--- src/rtl/magni_pkg.sv ---
`default_nettype none
// ============================================================================
// Module  : magni_pkg
// Purpose : Shared constants and state encoding for the sign-magnitude /
//           two's-complement serial conversion blocks. The
//           complement-to-magnitude path imports it as well.
// Contents: MAGNI_W   - full word width (sign + magnitude)
//           MAG_BITS  - magnitude width, also the number of shift cycles
//           CNT_W     - width of the shift-cycle counter
//           LAST_CNT  - counter value of the final shift cycle
//           conv_state_t - IDLE / SHIFT / DONE
// Revision: 1.0 - initial release
// ============================================================================
package magni_pkg;

    localparam int MAGNI_W  = 6;
    localparam int MAG_BITS = MAGNI_W - 1;
    localparam int CNT_W    = 3;

    localparam logic [CNT_W-1:0] LAST_CNT = CNT_W'(MAG_BITS - 1);

    typedef enum logic [1:0] {
        IDLE  = 2'd0,
        SHIFT = 2'd1,
        DONE  = 2'd2
    } conv_state_t;

endpackage : magni_pkg
`default_nettype wire

--- src/rtl/serial_negate_cell.sv ---
`default_nettype none
// ============================================================================
// Module  : serial_negate_cell
// Purpose : One-bit serial two's-complement negation cell. Bits arrive LSB
//           first. While negating, bits are copied through up to and
//           including the first '1'; every later bit is inverted.
// Ports   : clk     - rising-edge clock
//           rst     - synchronous active-high reset
//           clr     - start of a new word, clears the seen-one flag
//           en      - a bit is being processed this cycle
//           neg     - 1 = negate the stream, 0 = pass through
//           bit_in  - current input bit
//           bit_out - current output bit (combinational from bit_in)
// Revision: 1.0 - initial release
// ============================================================================
module serial_negate_cell (
    input  logic clk,
    input  logic rst,
    input  logic clr,
    input  logic en,
    input  logic neg,
    input  logic bit_in,
    output logic bit_out
);

    logic seen_one_q;
    logic seen_one_d;

    always_comb begin
        seen_one_d = seen_one_q;
        if (clr) begin
            seen_one_d = 1'b0;
        end else if (en) begin
            seen_one_d = seen_one_q | bit_in;
        end
        // The first '1' itself passes unchanged because the flag only
        // updates after this bit has been produced.
        bit_out = neg ? (bit_in ^ seen_one_q) : bit_in;
    end

    always_ff @(posedge clk) begin
        if (rst) begin
            seen_one_q <= 1'b0;
        end else begin
            seen_one_q <= seen_one_d;
        end
    end

endmodule : serial_negate_cell
`default_nettype wire

--- src/rtl/magni_to_compl_serial.sv ---
`default_nettype none
// ============================================================================
// Module  : magni_to_compl_serial
// Purpose : Bit-serial converter from 6-bit sign-magnitude to 6-bit two's
//           complement. Magnitude bits are fed LSB first through a single
//           serial_negate_cell over five SHIFT cycles. Valid/ready
//           handshakes on input and output.
// Ports   : clk        - rising-edge clock
//           rst        - synchronous active-high reset
//           in_valid   - magni_in holds a value to convert
//           in_ready   - high only in IDLE
//           magni_in   - bit5 sign, bits4:0 magnitude
//           out_valid  - compl_out valid, high only in DONE
//           out_ready  - downstream accepts compl_out
//           compl_out  - registered two's-complement result
//           neg_zero   - negative-zero flag (only with MAGNI_NEGZERO_FLAG_EN)
// Options : MAGNI_NEGZERO_FLAG_EN - adds the neg_zero output and its flop
// Revision: 1.0 - initial release
// ============================================================================
module magni_to_compl_serial
    import magni_pkg::*;
(
    input  logic               clk,
    input  logic               rst,
    input  logic               in_valid,
    output logic               in_ready,
    input  logic [MAGNI_W-1:0] magni_in,
    output logic               out_valid,
    input  logic               out_ready,
    output logic [MAGNI_W-1:0] compl_out
`ifdef MAGNI_NEGZERO_FLAG_EN
    ,
    output logic               neg_zero
`endif
);

    conv_state_t         state_q;
    logic [MAG_BITS-1:0] mag_sr_q;
    logic                sgn_q;
    logic [CNT_W-1:0]    bit_cnt_q;
    logic [MAGNI_W-1:0]  res_q;

    logic                w_accept;
    logic                w_shift_en;
    logic                w_last;
    logic                w_out_bit;
    logic [MAG_BITS-1:0] res_mag_d;
    logic                w_mag_nz;

    assign in_ready   = (state_q == IDLE);
    assign out_valid  = (state_q == DONE);
    assign compl_out  = res_q;

    assign w_accept   = (state_q == IDLE) && in_valid;
    assign w_shift_en = (state_q == SHIFT);
    assign w_last     = (bit_cnt_q == LAST_CNT);

    serial_negate_cell u_negate (
        .clk     (clk),
        .rst     (rst),
        .clr     (w_accept),
        .en      (w_shift_en),
        .neg     (sgn_q),
        .bit_in  (mag_sr_q[0]),
        .bit_out (w_out_bit)
    );

    // Result bits enter from the top of the magnitude field so that after
    // five shifts the first (LSB) output bit sits at bit 0.
    always_comb begin
        res_mag_d = {w_out_bit, res_q[MAG_BITS-1:1]};
        // Serial negation of a magnitude is nonzero exactly when the
        // magnitude had a '1' somewhere, so on the final shift this OR is
        // the cell's updated seen-one state.
        w_mag_nz  = |res_mag_d;
    end

`ifdef MAGNI_NEGZERO_FLAG_EN
    logic neg_zero_q;
    assign neg_zero = neg_zero_q;
`endif

    always_ff @(posedge clk) begin
        if (rst) begin
            state_q    <= IDLE;
            mag_sr_q   <= '0;
            sgn_q      <= 1'b0;
            bit_cnt_q  <= '0;
            res_q      <= '0;
`ifdef MAGNI_NEGZERO_FLAG_EN
            neg_zero_q <= 1'b0;
`endif
        end else begin
            case (state_q)
                IDLE: begin
                    if (in_valid) begin
                        mag_sr_q  <= magni_in[MAG_BITS-1:0];
                        sgn_q     <= magni_in[MAGNI_W-1];
                        res_q     <= '0;
                        bit_cnt_q <= '0;
                        state_q   <= SHIFT;
                    end
                end

                SHIFT: begin
                    res_q[MAG_BITS-1:0] <= res_mag_d;
                    mag_sr_q            <= mag_sr_q >> 1;
                    bit_cnt_q           <= bit_cnt_q + CNT_W'(1);
                    if (w_last) begin
                        // Negative zero keeps a clear sign bit.
                        res_q[MAGNI_W-1] <= sgn_q & w_mag_nz;
`ifdef MAGNI_NEGZERO_FLAG_EN
                        neg_zero_q       <= sgn_q & ~w_mag_nz;
`endif
                        state_q          <= DONE;
                    end
                end

                DONE: begin
                    // compl_out is held; nothing is accepted here.
                    if (out_ready) begin
`ifdef MAGNI_NEGZERO_FLAG_EN
                        neg_zero_q <= 1'b0;
`endif
                        state_q    <= IDLE;
                    end
                end

                default: begin
                    state_q <= IDLE;
                end
            endcase
        end
    end

endmodule : magni_to_compl_serial
`default_nettype wire

--- config.mk ---
export PLATFORM = asap7
export DESIGN_NAME = magni_to_compl_serial
export DESIGN_NICKNAME = d
export VERILOG_FILES = /design/src/rtl/magni_pkg.sv /design/src/rtl/serial_negate_cell.sv /design/src/rtl/magni_to_compl_serial.sv
export SDC_FILE = /design/constraint.sdc
export NUM_CORES = 1
export LEC_CHECK = 0
export BUFFER_PORTS_ARGS = -buffer_cell BUFx4_ASAP7_75t_R
export CAP_MARGIN = 20
export CORE_ASPECT_RATIO = 1.1
export CORE_MARGIN = 1
export CORE_UTILIZATION = 55
export CORNER = BC
export DETAILED_ROUTE_END_ITERATION = 6
export PLACE_DENSITY = 0.77
export SETUP_SLACK_MARGIN = 15.0
export SLEW_MARGIN = 20
export SYNTH_ARGS = -nofsm -noshare
export SYNTH_HDL_FRONTEND = slang
export SYNTH_SLANG_ARGS = --single-unit
--- constraint.sdc ---
# times in ps, capacitances in fF
create_clock -name clk -period 160 [get_ports clk]
set_clock_uncertainty 10 [all_clocks]
set_input_delay 16 -clock clk [delete_from_list [all_inputs] [get_ports clk]]
set_output_delay 16 -clock clk [all_outputs]
set_load 10 [all_outputs]
* After elaboration in Yosys (flattened, before gate mapping)
Cells that the tools add are included.
Widths: inputs -> output; s select.
** Word-level totals
- Flip-flop bits (word level) :: 18
- Input bits :: 10
- Output and inout port bits :: 8
- Logic and storage cells :: 38
** Cells by class
- $add $sub $neg :: 1
- Equality and inequality tests :: 6
- Multiplexer cells :: 12
- Bitwise gates (word level) :: 3
- Reduce and logical (&&, ||, !) cells :: 9
** Operator list (number)
- $pmux 6 s2 :: 1
- $pmux 5 s2 :: 1
- $mux 2 :: 3
- $mux 6 :: 1
- $pmux 2 s3 :: 1
- $pmux 3 s2 :: 1
- $reduce_and 3->1 :: 2
- $mux 5 :: 1
- $reduce_or 5->1 :: 1
- $ne 2x2->1 const B :: 2
- $reduce_and 2->1 :: 2
- $add 3x1->3 const B :: 1
- $eq 3x3->1 const B :: 1
- $mux 3 :: 1
- $eq 2x1->1 const B :: 1
- $eq 2x2->1 const B :: 1
- $logic_not 2->1 :: 1
- $mux 1 :: 2
- $ne 2x1->1 const B :: 1
- $reduce_bool 2->1 :: 1
- $reduce_or 2->1 :: 1
- $and 1x1->1 :: 1
- $logic_and 1x1->1 :: 1
- $or 1x1->1 :: 1
- $xor 1x1->1 :: 1

* Longest topological paths before layout
Gate-level depths: netlist of the first run.
- Depth after elaboration :: 6
- Mapped depth :: 6
- Gate-level depth less buffers :: 4

* Hierarchy
From an unflattened synthesis of the first run, not the netlist that was laid out.
** Unflattened totals
- Cells, all modules :: 101
- Area total of the unflattened synthesis :: 13.384 sq um
** Modules (own cells, without submodules)
- magni_to_compl_serial :: times used 1, cells an instance 95, area each 12.451 sq um, seq. area each 4.957 sq um
- serial_negate_cell :: times used 1, cells an instance 6, area each 0.933 sq um, seq. area each 0.292 sq um

* Least setup slack after synthesis of the first run
OpenSTA, ideal clock, no wires.
- Path type :: reg-to-reg
- From :: register state_q[1]
- To :: register state_q[1]
- Library setup time :: 15.0 ps
- Data arrival time :: 141.4 ps
- Data required time :: 135.0 ps
- Setup slack :: -6.4 ps
- Cell stages (with the launch flop) :: 5
- Buffers on the path :: 0
- Period minus slack after synthesis :: 166.4 ps
- Cell sequence :: DFFHQNx1 INVx1 AND2x2 AO21x1 AND2x4
** On the way
- Longest elaborated chain between the ends :: 3
- Elaborated cells between the ends (all ways) :: 8
- Those cells by class :: eq/ne: 5; mux: 1; reduce/logical: 2
** Ends and longest elaborated chain
- start: declaration :: line magni_to_compl_serial.sv:37 : conv_state_t state_q;
- start signal: assignment :: line magni_to_compl_serial.sv:85 : state_q <= IDLE;
- start signal: assignment :: line magni_to_compl_serial.sv:101 : state_q <= SHIFT;
- start signal: assignment :: line magni_to_compl_serial.sv:115 : state_q <= DONE;
- $eq 2x2->1 *
- net out_valid :: line magni_to_compl_serial.sv:28 : output logic out_valid,
- $ne 2x1->1 (no source line)
- $reduce_and 3->1 (no source line)
Mark *: on every way through the listed nets, which the timed path passes. The rest lies on a longest branch.
A chain may end at the register's enable or synchronous reset.

* Final worst setup path of the first run
- From :: register state_q[1]
- To :: output port in_ready
** On the way
- Longest elaborated chain between the ends :: 1
** Ends and longest elaborated chain
- $logic_not 2->1 :: line magni_to_compl_serial.sv:50 : assign in_ready = (state_q == IDLE);
- end: declaration :: line magni_to_compl_serial.sv:26 : output logic in_ready,
No other way between the ends.

==> metrics.md, run 1 <==
| Metric | Value |
|---|---|
| Outcome | `completed` |
| Number of max-cap violations | `0` |
| M4 WL | `21 um` |
| CP Class | `register to output pin` |
| N_diodes | `0` |
| Syn Nets | `105` |
| Initial Util | `58.9%` |
| Die Height | `7.16 um` |
| Wl on M2 | `98 um` |
| Distinct cells, synth | `29` |
| Net Sw Frac | `27.3%` |
| Setup TNS | `0 ps` |
| Slew headroom | `83.7%` |
| Clk pwr share | `25.9%` |
| Post-route minimum period | `157 ps` |
| Endpoint type of the worst setup path | `output pin` |
| Async SR Flop Fraction | `0%` |
| Worst path max stage delay | `50 ps` |
| Tot Pwr | `368 uW` |
| Crit start category | `register` |
| WL/cell | `1.57 um` |
| Post-Layout Cell Count | `166` |
| DRC | `0` |
| Clk buf depth | `2` |
| Total die area | `47.9 sq um` |
| Gr usage total | `7.04%` |
| Final Max Slew Viols | `0` |
| Most used flip-flop cell after synthesis | `DFFHQNx1` |
| Largest net degree at the start of global routing | `13` |
| CP arrival | `131 ps` |
| Top post-synthesis cells by area | `DFFHQNx1 (39%), AND2x2 (7.9%), AOI211x1 (6.6%)` |
| Worst hold path class | `primary input to register` |
| Core area | `22.6 sq um` |
| Period utilization | `98.3%` |
| Final GP Congestion | `0.504` |
| Clock latency on the worst-skew pair | `34 ps` |
| IO Count | `18` |
| Internal power | `268 uW` |
| Sequential area share after synthesis | `39.5%` |
| Unrepaired setup endpoints after global routing | `yes` |
| CP max FO | `4` |
| Port Buf Inserts | `17` |
| Yosys top cell area share | `39.5%` |
| Global-route wire length before repair | `422 um` |
| Ys Warns | `1` |
| Cells after synthesis | `95` |
| Synthesized area | `13.3 sq um` |
| Routed WL | `260 um` |
| Sequential share of power | `50.1%` |
| Yosys top cell by area | `DFFHQNx1` |
| 1st-iter DRT viols | `13` |
| Synthesized flop and latch total | `18` |
| ANT nets after route | `0` |
| Root Driver | `BUFx2` |
| Power Density | `20,300 nW/um^2` |
| Critical-path top delay cell | `DFFHQNx2` |
| Switching power | `100 uW` |
| Worst Path Required | `134 ps` |
| Final setup fails | `0` |
| Die width | `6.69 um` |
| Layout net count | `141` |
| Vias per inst | `5.80` |
| Grt ovf | `0` |
| Placed Area | `16.0 sq um` |
| Hpwl dp | `178 um` |
| Hold_sp | `magni_in[5]` |
| Total number of vias | `962` |
| Top Family by Delay on Critical Path | `flip-flops` |
| Row Count | `18` |
| DRT Pass-1 Iters | `4` |
| Number of global-route vias before repair | `980` |
| CTS Buf Count | `3` |
| Reg-to-Reg Start | `state_q[1]` |
| Post-route design area | `18.1 sq um` |
| Share of layout cells above drive strength 1 | `55.4%` |
| # placed instances | `148` |
| CTS sink count | `18` |
| Combinational share of power | `23.9%` |
| H-tree levels | `1` |
| Worst setup path start | `state_q[1]` |
| Worst path cell trace | `BUFx6f, AND2x4, BUFx12f` |
| M3 WL post-DR | `129 um` |
| Slew of the pin with the lowest slew margin | `52.3 ps` |
| Leakage | `12.6 nW` |
| Worst IR drop on VDD | `9.09 mV` |
| WP buf/inv | `2` |
| Mean post-synth cell area | `0.140 sq um` |
| Achievable Freq | `6360 MHz` |
| Layout area overhead | `36.4%` |
| TritonCTS clock tree | `built` |
| Finished Core Util | `80.4%` |
| Hold Fails Final Rpt | `0` |
| CTS clk-pin slew, worst paths | `23 ps` |
-- sequential cells by signal, indices dropped and copies added (netlist names) --
name and count:
mag_sr_q 5, compl_out 6, bit_cnt_q 3, state_q 2, sgn_q 1, u_negate.seen_one_q 1
-- tightest hold or removal path, stage by stage --
cell and delay [ps]:
BUFx4 15, AO21x1 14, AND2x2 13
-- synthesized netlist by cell type, types with 2 or more instances --
cell / instances
NAND2x1: 2
AOI211x1: 5
OAI21x1: 6
OA21x2: 4
AO32x1: 4
AND2x2: 12
INVx1: 12
DFFHQNx1: 18
OR4x1: 2
OA211x2: 5
AO21x1: 4
AND3x1: 2
NOR2x1: 2
OR3x1: 2
-- worst paths after layout --
kind | cells after the start | to | slack [ps]
setup reg to reg | 5 | compl_out[5] | 3
hold reg to reg | 1 | u_negate.seen_one_q | 31
hold / removal | 3 | sgn_q | 1
setup / recovery | 3 | in_ready | 3
-- timing repair --
item	4_1_cts	5_1_grt
pin swaps	2	4
hold buffers	3	0
endpoints found under the setup margin	12	19
endpoints found under the hold margin	8	0
resized for setup	11	5
setup buffers	8	3
-- metrics by stage --
step	hold slack (ps)	worst slack, ps
2_1_floorplan	18.8	11.7
4_1_cts	1.26	3.38
3_3_place_gp	25.5	10.8
6_report	1.29	2.70
3_5_place_dp	25.9	8.15
5_1_grt	-0.174	-1.83
-- power by group through the flow --
| stage | logic, mW | clock network, mW | registers, mW |
|---|---|---|---|
| floorplan | 0.0577 | 0 | 0.190 |
| global placement | 0.0682 | 0 | 0.192 |
| detailed placement | 0.0691 | 0 | 0.192 |
| CTS | 0.0804 | 0.0961 | 0.184 |
| global route | 0.0911 | 0.102 | 0.185 |
| finish | 0.0881 | 0.0954 | 0.184 |
-- layout make-up --
class / instances / area, sq um
repair buffers: 35 / 3.88
clock buffers: 4 / 0.335
inverters: 13 / 0.671
well taps: 36 / 1.05
flip-flops and latches: 18 / 5.28
fillers: 103 / 4.43
multi-input cells: 60 / 6.93
-- kinds of logic (layout without fill, tap and decap cells) --
family / count (synthesis) / in the layout / share of synthesized area, %
AOI/OAI and AO/OA: 30 / 30 / 27.4
buffers and inverters: 17 / 52 / 9.43
xor gates and xnor gates: 1 / 1 / 1.21
DFF: 18 / 18 / 39.5
and+or+nand+nor: 29 / 29 / 22.5
-- cell usage in the layout, fill, tap and decap left out --
cell type / synthesis / routed
BUFx6f: 1 / 5
XNOR2x2: 1 / 1
AOI21x1: 1 / 1
OAI22x1: 1 / 1
INVx6: 1 / 1
OR3x4: 1 / 1
OA21x2: 4 / 4
AND3x1: 2 / 1
BUFx4: 0 / 15
AND2x4: 1 / 3
OR2x2: 1 / 1
BUFx4f: 1 / 1
AO32x1: 4 / 4
AND5x2: 1 / 1
BUFx3: 1 / 10
DFFHQNx2: 0 / 2
AO21x1: 4 / 4
NAND2x1: 2 / 2
AOI211x1: 5 / 5
OA211x2: 5 / 5
INVx3: 0 / 1
OAI21x1: 6 / 6
AND4x2: 1 / 1
AND5x1: 1 / 1
BUFx2: 0 / 6
OR3x1: 2 / 2
AND3x2: 0 / 1
BUFx12f: 1 / 2
DFFHQNx1: 18 / 16
INVx1: 12 / 11
NAND2x2: 1 / 1
AND2x2: 12 / 10
NOR2x1: 2 / 2
OR4x1: 2 / 2
-- layer usage --
layer,part of all wire (%),GRT usage (%)
M5,3.8,2.71
M4,8.1,2.09
M6,0,0
M3,50,14.6
M2,38,14.9
M7,0,0
Power figures use the tool's default switching activity.
==> run 2, diff against run 1 <==
HOLD_SLACK_MARGIN = 12.0   (was not set)
SYNTH_HIERARCHICAL = 1   (was not set)
SYNTH_MINIMUM_KEEP_SIZE = 0   (was not set)
==> run 2 against run 1 <==
Effect of this change:
- via count grew 7.6%
- sequential power is essentially flat
- die area grew 0.45%
- clock power grew 2%
- global-route usage grew 0.28 points
- critical path depth is the same
- synthesized cell count grew 6.3%
- combinational power grew 0.5%
- first-iteration DRC count is the same
- largest power group unchanged
- critical endpoint unchanged
==> metrics.md, run 2 <==
| Metric | Value |
|---|---|
| Outcome | `completed` |
| Worst hold path class | `primary input to register` |
| Core area | `22.6 sq um (unchanged)` |
| Total die area | `48.1 sq um (+0.45%)` |
| M4 WL | `23 um (+9.5%)` |
| DRC | `0 (unchanged)` |
| Post-route minimum period | `160 ps (+2.29 ps)` |
| Port Buf Inserts | `17 (unchanged)` |
| DP Worst Slack | `2.31 ps (-5.84 ps)` |
| Hold endpoint | `mag_sr_q[4]` |
| Cells after synthesis | `101 (+6.3%)` |
| Grt ovf | `0 (unchanged)` |
| Root Driver | `BUFx2` |
| Layout area overhead | `39.0%` |
| Worst IR drop on VDD | `7.81 mV (-14%)` |
| Share of layout cells above drive strength 1 | `54.6% (-0.77 points)` |
| Number of global-route vias before repair | `1,023 (+4.4%)` |
| Top post-synthesis cells by area | `DFFHQNx1 (39%), AND2x2 (6.5%), AOI211x1 (6.5%)` |
| CP max FO | `3 (-1)` |
| Synthesized area | `13.4 sq um (+0.65%)` |
| Gr usage total | `7.32% (+0.28 points)` |
| Post-synth top cells | `DFFHQNx1 (18), INVx1 (17), AND2x2 (10)` |
| Total number of vias | `1,035 (+7.6%)` |
| DRT Pass-1 Iters | `2 (-2)` |
| Wl on M2 | `95 um (-3.1%)` |
| Async SR Flop Fraction | `0% (unchanged)` |
| Most frequent cells in the layout | `DFFHQNx1 (16), INVx1 (15), BUFx2 (14), BUFx4 (13), BUFx3 (9)` |
| Final setup fails | `0 (unchanged)` |
| Clk buf depth | `2 (unchanged)` |
| Power Density | `19,900 nW/um^2 (-1.9%)` |
| Setup TNS | `0 ps (unchanged)` |
| Leakage | `12.9 nW (+2.5%)` |
| Clock latency on the worst-skew pair | `34 ps (about the same)` |
| TritonCTS clock tree | `built` |
| IO Count | `18 (unchanged)` |
| 1st-iter DRT viols | `13 (unchanged)` |
| Syn Nets | `111 (+5.7%)` |
| Most common cell after layout, fill and taps aside | `DFFHQNx1` |
| CP Class | `register to output pin` |
| Worst Path Required | `134 ps (about the same)` |
| Row Count | `18 (unchanged)` |
| Vias per inst | `5.85 (+0.90%)` |
| Most frequent cell after synthesis | `DFFHQNx1` |
| Distinct cells, synth | `23 (-21%)` |
| Initial Util | `59.3% (+0.39 points)` |
| Slew of the pin with the lowest slew margin | `47.9 ps (-4.36 ps)` |
| R2r endpoint | `compl_out[5]` |
| Die Height | `7.17 um (+0.22%)` |
| Sequential area share after synthesis | `39.2% (-0.26 points)` |
| Global-route wire length before repair | `435 um (+3.1%)` |
| CTS clk-pin slew, worst paths | `24 ps (about the same)` |
| Area occupied by multi-input gates | `6.66 sq um (-3.8%)` |
| Die width | `6.70 um (+0.22%)` |
| Slew headroom | `85.0% (+1.4 points)` |
| Ys Warns | `33 (+32)` |
| Reg2Reg Depth | `7 (+2)` |
| Hpwl dp | `181 um (+1.4%)` |
| ANT nets after route | `0 (unchanged)` |
| Final GP Congestion | `0.484 (-3.8%)` |
| M3 WL post-DR | `133 um (+3.1%)` |
| Synthesized flop and latch total | `18 (unchanged)` |
| Routed WL | `261 um (+0.38%)` |
| Flop2flop setup slack | `1 ps (about the same)` |
| # placed instances | `154 (+4.1%)` |
| Sequential cell area | `5.28 sq um (unchanged)` |
| Mean post-synth cell area | `0.133 sq um (-5.3%)` |
| Achievable Freq | `6270 MHz (-1.4%)` |
| Tot Pwr | `370 uW (+0.62%)` |
| Final worst slack | `0.409 ps (-2.29 ps)` |
| Final Max Slew Viols | `0 (unchanged)` |
| Endpoint type of the worst setup path | `output pin` |
| Largest net degree at the start of global routing | `11 (-2)` |
| Number of max-cap violations | `0 (unchanged)` |
| CTS Buf Count | `3 (unchanged)` |
| Max reg flops | `6 (unchanged)` |
| Crit start category | `register` |
| WL/cell | `1.47 um (-5.9%)` |
| H-tree levels | `1 (unchanged)` |
| Most used flip-flop cell after synthesis | `DFFHQNx1` |
| Period utilization | `99.7% (+1.4 points)` |
| Worst Hold Depth | `5 (+2)` |
| Reg-to-Reg Start | `sgn_q` |
| Post-Layout Cell Count | `177 (+6.6%)` |
| Unrepaired setup endpoints after global routing | `yes` |
| Layout net count | `152 (+7.8%)` |
| Hold_sp | `magni_in[4]` |
| Yosys top cell by area | `DFFHQNx1` |
| N_diodes | `0 (unchanged)` |
| CP arrival | `134 ps (+2 ps)` |
| CTS sink count | `18 (unchanged)` |
| Fillers | `104 (+0.97%)` |
| Yosys top cell area share | `39.2% (-0.26 points)` |
| Hold Fails Final Rpt | `0 (unchanged)` |
| Worst setup path start | `state_q[1]` |
## run 2: cell types whose count changed after synthesis, sizes merged, moves of 2 or more
cell / before / now
INV: 13 / 19
AND2: 13 / 10
NAND2: 3 / 6
AO21: 4 / 2
BUF: 4 / 6
OR4: 2 / 0
## run 2: cell type report
cell class / count / share of cell area (%)
clock buffer: 4 / 1.80
timing repair buffer: 42 / 23.0
multi-input combinational: 58 / 35.8
inverter: 19 / 5.33
sequential: 18 / 28.4
tap: 36 / 5.64
## run 2: worst max-delay path, stage by stage (launching register included)
cell and delay [ps]:
DFFHQNx2 52, BUFx6f 18, AND2x4 13, BUFx6f 15
## run 2: what timing repair did
item,CTS,global route
pin swaps,6,4
hold buffers,11,0
resized for setup,15,8
setup buffers,5,3
endpoints found under the setup margin,16,20
endpoints found under the hold margin,10,0
## run 2: kinds of logic after synthesis
kind of cell / after synthesis / synth area share, %
XOR/XNOR: 1 / 1.31
buffers and inverters: 25 / 13.2
AND/OR/NAND/NOR: 27 / 19.0
flip-flops: 18 / 39.2
AO/OA/AOI/OAI: 30 / 27.3
## run 2: per-layer routing
metal  global-route usage [%]  vias up  part of all wire, %
M5                       2.26        0                  3.4
M4                       2.55       17                  8.8
M3                       15.0       55                   51
M2                       15.8      540                   36
M1                          -      423                    -
M6                          0        0                    0
M7                          0        -                    0
## run 2: how the worst max path moves through the flow
| stage | endpoint | slack, ps | cells after the start |
|---|---|---|---|
| global placement | compl_out[5] | 5 | 7 |
| detailed placement | compl_out[5] | 2 | 7 |
| finish | in_ready | 0.4 | 3 |
| floorplan | mag_sr_q[0] | 5 | 6 |
| CTS | compl_out[5] | 2 | 7 |
| global route | compl_out[5] | -4 | 7 |
## run 2: stage by stage
stage	hold slack, ps	area (sq um)	utilization [%]
after global placement	24.8	15.9	70.5
after CTS	13.8	17.9	79.5
after global routing	12.6	18.6	82.4
final	13.6	18.6	82.4
after detailed placement	24.9	15.9	70.5
after floorplan	1.26	13.4	-
## run 2: where the power goes
group	leakage (nW)	switching [mW]	internal, mW
clock network	0.217	0.0566	0.0405
registers	3.02	0.00575	0.179
logic	9.68	0.0413	0.0472
total	12.9	0.104	0.267
==> run 3, diff against run 2 <==
clock period = 180 ps   (was 160 ps; I/O delays follow)
==> run 3 against run 2 <==
Effect of this change:
- final cell count is 2.3% lower
- register-to-register slack better by 15 ps
- first-iteration DRC count is 62% lower
- flip-flop and latch count stayed put
- critical path depth is 4 higher
- highest routed layer unchanged
- worst hold slack better by 2.1 ps
- count of clock-buffer cells in the layout stayed put
- largest power group unchanged
- wire length is 3.8% lower
- power is 14% lower
==> metrics.md, run 3 (same netlist as run 2, synthesis figures left out) <==
| Metric | Value |
|---|---|
| Unrepaired setup endpoints after global routing | `yes` |
| WHS | `15.7 ps (+2.12 ps)` |
| TritonCTS clock tree | `built` |
| N_diodes | `0 (unchanged)` |
| Number of global-route vias before repair | `950 (-7.1%)` |
| Flop2flop setup slack | `16 ps (+15 ps)` |
| Row Count | `18 (unchanged)` |
| Core area | `22.6 sq um (unchanged)` |
| Max reg flops | `6 (unchanged)` |
| DRC | `0 (unchanged)` |
| CTS Buf Count | `3 (unchanged)` |
| Hold endpoint | `compl_out[5]` |
| Reg-to-Reg Start | `u_negate/seen_one_q` |
| CP Class | `register to register` |
| H-tree levels | `1 (unchanged)` |
| DRT Pass-1 Iters | `2 (unchanged)` |
| Port Buf Inserts | `17 (unchanged)` |
| Slew of the pin with the lowest slew margin | `48.2 ps (+0.319 ps)` |
| Final Max Slew Viols | `0 (unchanged)` |
| Outcome | `completed` |
| Total die area | `48.1 sq um (unchanged)` |
| Reg2Reg Depth | `7 (unchanged)` |
| Worst Path Required | `195 ps (+61 ps)` |
| # placed instances | `151 (-1.9%)` |
| Final setup fails | `0 (unchanged)` |
| Period utilization | `91.0%` |
| Endpoint type of the worst setup path | `register` |
| Hold_sp | `rst` |
| Die Height | `7.17 um (unchanged)` |
| Achievable Freq | `6110 MHz` |
| CP arrival | `179 ps (+45 ps)` |
| Initial Util | `59.3% (unchanged)` |
| Die width | `6.70 um (unchanged)` |
| 1st-iter DRT viols | `5 (-8)` |
| CTS clk-pin slew, worst paths | `24 ps (about the same)` |
| Global-route wire length before repair | `402 um (-7.6%)` |
| Vias per inst | `5.92 (+1.2%)` |
| Final GP Congestion | `0.469 (-3.2%)` |
| Layout area overhead | `32.6%` |
| Worst Hold Depth | `4 (-1)` |
| Switching power | `89.1 uW (-14%)` |
| WL/cell | `1.45 um (-1.6%)` |
| Sequential share of power | `51.2% (+1.3 points)` |
| Placed Area | `15.6 sq um (-1.8%)` |
| Gr usage total | `6.79% (-0.53 points)` |
| Root Driver | `BUFx2` |
| Clk pwr share | `26.6% (+0.4 points)` |
| IO Count | `18 (unchanged)` |
| CP max FO | `2 (-1)` |
| Share of layout cells above drive strength 1 | `51.8% (-2.8 points)` |
| Leakage | `11.9 nW (-8.2%)` |
| Most frequent cells in the layout | `DFFHQNx1 (16), BUFx4 (16), INVx1 (15), BUFx2 (12)` |
| Slew headroom | `84.9% (-0.10 points)` |
| R2r endpoint | `compl_out[5]` |
| ANT nets after route | `0 (unchanged)` |
| Power Density | `18,000 nW/um^2 (-9.4%)` |
| Routed WL | `251 um (-3.8%)` |
| Hold Fails Final Rpt | `0 (unchanged)` |
| Number of max-cap violations | `0 (unchanged)` |
| Hpwl dp | `173 um (-4.0%)` |
| Combinational share of power | `22.1% (-1.8 points)` |
| Fillers | `107 (+2.9%)` |
| Largest net degree at the start of global routing | `13 (+2)` |
| Net Sw Frac | `27.8% (-0.15 points)` |
| Worst hold path class | `primary input to register` |
| CTS sink count | `18 (unchanged)` |
| Total number of vias | `1,024 (-1.1%)` |
| Internal power | `231 uW (-13%)` |
| Worst IR drop on VDD | `7.56 mV (-3.2%)` |
| Grt ovf | `0 (unchanged)` |
| Clock latency on the worst-skew pair | `34 ps (about the same)` |
| Post-route minimum period | `164 ps` |
| Post-route design area | `17.7 sq um (-4.6%)` |
| Layout net count | `148 (-2.6%)` |
| Setup TNS | `0 ps (unchanged)` |
| Crit start category | `register` |
| Post-Layout Cell Count | `173 (-2.3%)` |
| Clk buf depth | `2 (unchanged)` |
==> run 3: cell count changes in the layout (fill, tap and decap cells not counted), sizes merged <==
cell / before / now
BUF: 46 / 42
==> run 3: worst max path at each step <==
stage	start	end	slack, ps	cells past startpoint
2_1_floorplan	sgn_q	compl_out[5]	16	7
3_3_place_gp	sgn_q	compl_out[5]	14	7
3_5_place_dp	sgn_q	compl_out[5]	9	7
4_1_cts	state_q[0]	out_valid	13	3
5_1_grt	u_negate/seen_one_q	compl_out[5]	12	7
6_report	u_negate/seen_one_q	compl_out[5]	16	7
==> run 3: power groups by stage <==
stage               Sequential [mW]  Combinational, mW  Clock, mW
finish                        0.164             0.0708     0.0852
global route                  0.164             0.0732     0.0906
CTS                           0.164             0.0678     0.0861
detailed placement            0.171             0.0594          0
global placement              0.171             0.0591          0
floorplan                     0.169             0.0542          0
==> run 3: through the flow <==
stage	total power, mW	setup slack, ps	util, %
final	0.320	16.2	78.6
after global routing	0.328	11.6	78.6
after detailed placement	0.230	8.60	69.2
after global placement	0.230	14.0	69.2
after floorplan	0.223	16.0	-
after CTS	0.318	12.6	76.4
==> run 3: cell type report <==
| class | instances | area, sq um | area share, % |
|---|---|---|---|
| Multi-Input combinational cell | 58 | 6.43 | 36.2 |
| Sequential cell | 18 | 5.28 | 29.7 |
| Timing Repair Buffer | 38 | 3.66 | 20.6 |
| Tap cell | 36 | 1.05 | 5.92 |
| Inverter | 19 | 0.991 | 5.59 |
| Clock buffer | 4 | 0.335 | 1.89 |
==> run 3: what timing repair did <==
action	4_1_cts	5_1_grt
gates resized for setup	10	4
pin swaps	1	1
endpoints found under the hold margin	10	0
setup buffers	5	4
setup endpoints to repair	3	7
hold buffers	9	0
==> run 3: worst max-delay path: stages, from the launching register on <==
cell      delay, ps
DFFHQNx1         45
INVx2             9
NAND2x2          10
XNOR2x1          17
INVx1             7
AND5x1           18
OR5x1            28
AOI21x1          10
==> run 3: layer usage <==
layer	routed length (um)	GRT usage (%)	share of wire, %
M7	0	0	0
M6	0	0	0
M5	12	2.71	4.8
M4	21	2.28	8.4
M3	126	14.5	50
M2	91	13.5	36
